--- src/rtl/machine_pkg.sv ---
// Shared constants for the machine_memctrl pushbutton-driven RAM controller:
// FSM state encoding, command bit indices and default geometry.
package machine_pkg;

  localparam int DEFAULT_ADDR_W = 8;
  localparam int DEFAULT_DATA_W = 8;
  localparam int NUM_BTN        = 4;

  // Bit positions of the command pulses coming out of the button front end.
  localparam int CMD_LOAD  = 0;
  localparam int CMD_WRITE = 1;
  localparam int CMD_READ  = 2;
  localparam int CMD_CLEAR = 3;

  typedef logic [1:0] state_t;

  localparam logic [1:0] S_IDLE      = 2'd0;
  localparam logic [1:0] S_READ_WAIT = 2'd1;
  localparam logic [1:0] S_CLEAR     = 2'd2;

endpackage

--- src/rtl/machine_btn_edge.sv ---
// Two-flop synchroniser plus registered rising-edge detector per button bit;
// a held input yields exactly one single-cycle pulse.
module machine_btn_edge
  import machine_pkg::*;
#(
  parameter int WIDTH = NUM_BTN
) (
  input  logic             i_clk,
  input  logic             i_rst_n,
  input  logic [WIDTH-1:0] i_async,
  output logic [WIDTH-1:0] o_pulse
);

  logic [WIDTH-1:0] r_sync1;
  logic [WIDTH-1:0] r_sync2;
  logic [WIDTH-1:0] r_sync2_d;
  logic [WIDTH-1:0] r_pulse;

  always_ff @(posedge i_clk or negedge i_rst_n) begin
    if (!i_rst_n) begin
      r_sync1   <= '0;
      r_sync2   <= '0;
      r_sync2_d <= '0;
      r_pulse   <= '0;
    end else begin
      r_sync1   <= i_async;
      r_sync2   <= r_sync1;
      r_sync2_d <= r_sync2;
      // Registered so the pulse is glitch-free and lands on the third edge.
      r_pulse   <= r_sync2 & ~r_sync2_d;
    end
  end

  assign o_pulse = r_pulse;

endmodule

--- src/rtl/machine_memctrl.sv ---
// Pushbutton RAM controller: load pointer, write-and-increment, registered read
// and a one-word-per-cycle clear sweep over a single-port synchronous RAM.
module machine_memctrl
  import machine_pkg::*;
#(
  parameter int ADDR_W = DEFAULT_ADDR_W,
  parameter int DATA_W = DEFAULT_DATA_W
) (
  input  logic              system1000,
  input  logic              system1000_rstn,
  input  logic [DATA_W-1:0] sw,
  input  logic [3:0]        btn,
  output logic [DATA_W-1:0] rd_data,
  output logic              rd_valid,
  output logic [ADDR_W-1:0] led_addr,
  output logic              busy,
  output state_t            o_dbg_state
);

  localparam int DEPTH = 1 << ADDR_W;

  logic [3:0]        w_cmd;
  logic              w_idle;
  logic              w_in_clear;
  logic              w_do_clear;
  logic              w_do_write;
  logic              w_do_load;
  logic              w_do_read;
  logic [ADDR_W-1:0] w_sw_addr;
  logic [ADDR_W-1:0] w_ram_addr;
  logic              w_ram_we;
  logic [DATA_W-1:0] w_ram_wdata;

  state_t            r_state;
  logic [ADDR_W-1:0] r_ptr;
  logic [ADDR_W-1:0] r_clr_cnt;
  logic [DATA_W-1:0] r_rd_data;
  logic              r_rd_valid;
  logic [DATA_W-1:0] r_ram_q;
  logic [DATA_W-1:0] r_mem [DEPTH];

  machine_btn_edge #(
    .WIDTH (4)
  ) u_btn_edge (
    .i_clk   (system1000),
    .i_rst_n (system1000_rstn),
    .i_async (btn),
    .o_pulse (w_cmd)
  );

  generate
    if (ADDR_W <= DATA_W) begin : g_addr_trunc
      assign w_sw_addr = sw[ADDR_W-1:0];
    end else begin : g_addr_zext
      assign w_sw_addr = {{(ADDR_W-DATA_W){1'b0}}, sw};
    end
  endgenerate

  // Commands only act in IDLE; one winner, priority clear > write > load > read.
  assign w_idle     = (r_state == S_IDLE);
  assign w_in_clear = (r_state == S_CLEAR);
  assign w_do_clear = w_idle & w_cmd[CMD_CLEAR];
  assign w_do_write = w_idle & ~w_cmd[CMD_CLEAR] & w_cmd[CMD_WRITE];
  assign w_do_load  = w_idle & ~w_cmd[CMD_CLEAR] & ~w_cmd[CMD_WRITE] & w_cmd[CMD_LOAD];
  assign w_do_read  = w_idle & ~w_cmd[CMD_CLEAR] & ~w_cmd[CMD_WRITE] & ~w_cmd[CMD_LOAD]
                    & w_cmd[CMD_READ];

  assign w_ram_addr  = w_in_clear ? r_clr_cnt : r_ptr;
  assign w_ram_we    = w_do_write | w_in_clear;
  assign w_ram_wdata = w_in_clear ? '0 : sw;

  // Single port, read-before-write; contents deliberately survive reset.
  always_ff @(posedge system1000) begin
    if (w_ram_we) begin
      r_mem[w_ram_addr] <= w_ram_wdata;
    end
    r_ram_q <= r_mem[w_ram_addr];
  end

  always_ff @(posedge system1000 or negedge system1000_rstn) begin
    if (!system1000_rstn) begin
      r_state    <= S_IDLE;
      r_ptr      <= '0;
      r_clr_cnt  <= '0;
      r_rd_data  <= '0;
      r_rd_valid <= 1'b0;
    end else begin
      r_rd_valid <= 1'b0;
      case (r_state)
        S_IDLE: begin
          if (w_do_clear) begin
            r_state   <= S_CLEAR;
            r_clr_cnt <= '0;
          end else if (w_do_write) begin
            r_ptr <= r_ptr + 1'b1;
          end else if (w_do_load) begin
            r_ptr <= w_sw_addr;
          end else if (w_do_read) begin
            r_state <= S_READ_WAIT;
          end
        end
        S_READ_WAIT: begin
          // r_ram_q holds RAM[ptr] captured at the end of the command cycle.
          r_rd_data  <= r_ram_q;
          r_rd_valid <= 1'b1;
          r_state    <= S_IDLE;
        end
        S_CLEAR: begin
          if (&r_clr_cnt) begin
            r_clr_cnt <= '0;
            r_ptr     <= '0;
            r_state   <= S_IDLE;
          end else begin
            r_clr_cnt <= r_clr_cnt + 1'b1;
          end
        end
        default: begin
          r_state <= S_IDLE;
        end
      endcase
    end
  end

  // rd_valid is a one-cycle strobe marking the cycle rd_data first shows a new
  // read result; there is no back-pressure, the consumer must take it then.
  assign rd_data     = r_rd_data;
  assign rd_valid    = r_rd_valid;
  assign led_addr    = r_ptr;
  assign busy        = w_in_clear;
  assign o_dbg_state = r_state;

endmodule

--- config.mk ---
export PLATFORM = asap7
export DESIGN_NAME = machine_memctrl
export DESIGN_NICKNAME = d
export VERILOG_FILES = /design/src/rtl/machine_pkg.sv /design/src/rtl/machine_btn_edge.sv /design/src/rtl/machine_memctrl.sv
export SDC_FILE = /design/constraint.sdc
export NUM_CORES = 2
export LEC_CHECK = 0
export ABC_CLOCK_PERIOD_IN_PS = 310
export BUFFER_PORTS_ARGS = -buffer_cell BUFx2_ASAP7_75t_R
export CAP_MARGIN = 20
export CORE_ASPECT_RATIO = 0.5
export CORE_MARGIN = 1
export CORE_UTILIZATION = 50
export CORNER = BC
export CTS_CLUSTER_SIZE = 28
export DETAILED_ROUTE_END_ITERATION = 6
export PLACE_DENSITY = 0.7
export SLEW_MARGIN = 20
export SYNTH_ARGS = -nofsm -noshare
export SYNTH_HDL_FRONTEND = slang
export SYNTH_SLANG_ARGS = --single-unit
--- constraint.sdc ---
# times in ps, capacitances in fF
create_clock -name system1000 -period 310 [get_ports system1000]
set_input_delay 15.5 -clock system1000 [delete_from_list [all_inputs] [get_ports system1000]]
set_output_delay 15.5 -clock system1000 [all_outputs]
set_load 2 [all_outputs]
==> results_dict.tcl <==
set metrics [dict create \
    p_int_mw 29.2 \
    cts-root-buf "BUFx16f" \
    die_h_um 39.6 \
    grt-ovfl-total 0 \
    synth_area_leaders "DFFHQNx1 42%, OA21x2 15%, NAND2x1 7.9%, AO21x1 6.5%, AND3x1 6.4%" \
    drt.antenna.violating_nets 0 \
    maxSlewViolCount 0 \
    dieArea_mm2 0.00306 \
    grtUsageTotal_pct 14.3 \
    rsz0062_at_grt "true" \
    setup_viol 1835 \
    viasPerCell 9.03 \
    synth.distinct_cells 36 \
    status "complete, but fails checks" \
    gp_congestion 0.626 \
    p_sw_share_pct 36.7 \
    drc 0 \
    comb_power_share_pct 44.7 \
    rows 139 \
    die_w_um 77.3 \
    synth_compound_area_share_pct 28.3 \
    criticalPathCategory "reg -> reg" \
    grt_pass1_wl_mm 55.0 \
    grt_pass1_vias 89200 \
    fmax_mhz 2760 \
    synth_top_cell_by_area "DFFHQNx1" \
    synth_area_mm2 0.00142 \
    drive_gt1_share_pct 35.5 \
    ys_seq_area_share_pct 43.5 \
    setup_slack_ps -52.5 \
    area_delta_synth_final_pct 11.9 \
    synthAdderAreaFrac_pct 0 \
    fin_crit_sh_pct 117 \
    hp-class "in -> reg" \
    cp_max_fo 34 \
    ios 34 \
    dp_hpwl_mm 25.3 \
    drv_cap 0 \
    violations "setup timing" \
    synthXorXnorAreaFrac_pct 0.0226 \
    wl_per_cell_um 3.30 \
    portBuffers 33 \
    crit_path_end_kind "flop" \
    pwr-share-clk_pct 19.6 \
    p_sw_mw 16.9 \
    cts_tree "done" \
    crit_arrival_ps 452 \
    grt_max_degree 51 \
    insertion_delay_ps 100 \
    synth_simple_gate_area_share_pct 19.0 \
    synth_comb_area_leader "compound AO/OA/AOI/OAI gates" \
    layout_min_cycle_time_ps 362 \
    cts_buffer_depth 3 \
    yosys.area.top_type_share_pct 42.3 \
    floorplan.initialDensity_pct 50.2 \
    dp.cells 11300 \
    cp-start-kind "flop" \
    first_iter_violations 2858 \
    skew_ps 18.7 \
    core_mm2 0.00282 \
    final_nets 11300 \
    h-tree-depth 3 \
    yosys_warnings 1 \
    ir_drop_mv 11.2 \
    numCtsBuffers 95 \
    hold_viol_final 0 \
    drt-total-wl_mm 39.2 \
    power_density_mw_per_mm2 29100 \
    cts_sinks 2099 \
    leakagePower_nw 1200 \
    dr.pass1.iters 4 \
    clkTransAtPathRegs_ps 15 \
    synth_seq_cells 2099 \
    vias 107000 \
    post-route-util_pct 56.2 \
    syn_avg_cell_area_um2 0.129 \
    stdcell_count 11900 \
    syn-instance-count 11000 \
    slew_headroom_pct 56.2 \
    worstMarginPinSlew_ps 140 \
    n_antenna_cell 0 \
    seqPwrFrac_pct 35.7 \
    required_ps 400 \
]
layout by cell type (no fill, tap or decap), drive strengths merged, types with 43 or more instances in the layout:
| cell type | count |
|---|---|
| DFFASRHQN | 43 |
| OAI22 | 512 |
| INV | 1085 |
| BUF | 1382 |
| AND3 | 1036 |
| TIEHI | 43 |
| AO33 | 128 |
| OR5 | 256 |
| OR3 | 264 |
| OA21 | 2070 |
| AO21 | 1047 |
| NAND2 | 1301 |
| DFFHQN | 2056 |
power by group through the flow:
stage	clock, mW	combinational [mW]	sequential [mW]
2_1_floorplan	0	14.1	16.6
3_3_place_gp	0	18.4	16.7
3_5_place_dp	0	18.5	16.7
4_1_cts	9.04	19.4	16.4
5_1_grt	9.30	21.1	16.6
6_report	9.06	20.6	16.5
what timing repair did:
item | CTS | global route
endpoints found under the setup margin | 1692 | 1981
pin swaps | 49 | 86
setup buffers | 54 | 95
endpoints found under the hold margin | 1116 | 0
hold buffers | 92 | 0
gates resized for setup | 320 | 430
cloned | 63 | 71
per-stage QoR:
stage | setup TNS [ps] | power, mW | setup WS, ps | cell area (µm²) | hold slack [ps]
6_report | -20057 | 46.1 | -52.5 | 1590 | 20.3
4_1_cts | -5811 | 44.8 | -34.1 | 1550 | 0.466
5_1_grt | -25752 | 47.0 | -45.8 | 1590 | 15.3
2_1_floorplan | 0 | 30.7 | 5.82 | 1420 | -1.40
3_5_place_dp | -14785 | 35.2 | -37.2 | 1450 | 16.9
3_3_place_gp | -13101 | 35.1 | -36.2 | 1450 | 16.7
Yosys cell counts, drive strengths merged:
library cell,n
OR2,10
DFFHQN,2056
AOI21,4
OA211,5
AO221,9
OR3,264
OAI22,512
AO22,11
OAI21,8
AND2,38
AO32,4
INV,1063
AND3,1036
OR4,34
TIEHI,1
BUF,1069
AND4,23
OR5,256
NOR2,8
AO33,128
NAND2,1296
XNOR2,2
OA21,2070
AO21,1047
DFFASRHQN,43
critical path, cell delays in order, from the launching register on:
cell and delay [ps]:
DFFASRHQNx1 58, OA211x2 43, BUFx6f 20, BUFx6f 18, OA21x2 33, OR5x1 34
AO33x2 31, OR4x1 35, AO22x2 26, AO221x1 22
final cells by class:
| type | count | area, µm² |
|---|---|---|
| clock inverters | 30 | 5.04 |
| flip-flops and latches | 2099 | 616 |
| clock buffers | 147 | 53.5 |
| multi-input cells | 6770 | 692 |
| tie cells | 43 | 1.88 |
| repair buffers | 1235 | 157 |
| inverters | 1063 | 46.7 |
| fillers | 13400 | 1240 |
| well taps | 489 | 14.3 |
per-layer routing:
layer / vias to the layer above / track usage, % / routed length (µm)
M7: - / 0 / 0
M1: 38400 / - / -
M4: 633 / 4.73 / 6050
M6: 0 / 0 / 26
M5: 25 / 2.21 / 940
M3: 8665 / 27.8 / 18200
M2: 59400 / 35.2 / 13900
logic make-up after synthesis:
group | count (synthesis)
AO/OA/AOI/OAI | 3798
flip-flops | 2099
AND/OR/NAND/NOR | 2965
XOR/XNOR | 2
buffers and inverters | 2132
other | 1
state kept, by name (all words and copies together), names as in the netlist:
name and cells:
r_ram_q 8, r_clr_cnt 8, u_btn_edge.o_pulse 4, u_btn_edge.r_sync2 4
u_btn_edge.r_sync1 4, u_btn_edge.r_sync2_d 4, rd_data 8, led_addr 8
rd_valid 1, o_dbg_state 2, r_mem 2048
worst paths after layout:
kind / startpoint / to / slack (ps) / cells past startpoint
hold reg to reg: u_btn_edge.r_sync2_d[2] / u_btn_edge.o_pulse[2] / 32 / 1
setup reg to reg: led_addr[0] / r_ram_q[2] / -52 / 9
setup / recovery: led_addr[0] / r_ram_q[2] / -52 / 9
min in group asynchronous: system1000_rstn / rd_data[1] / 26 / 8
max in group asynchronous: system1000_rstn / r_clr_cnt[1] / 245 / 8
hold / removal: sw[1] / led_addr[1] / 20 / 9
No activity file was read; power rests on OpenSTA's default activity.
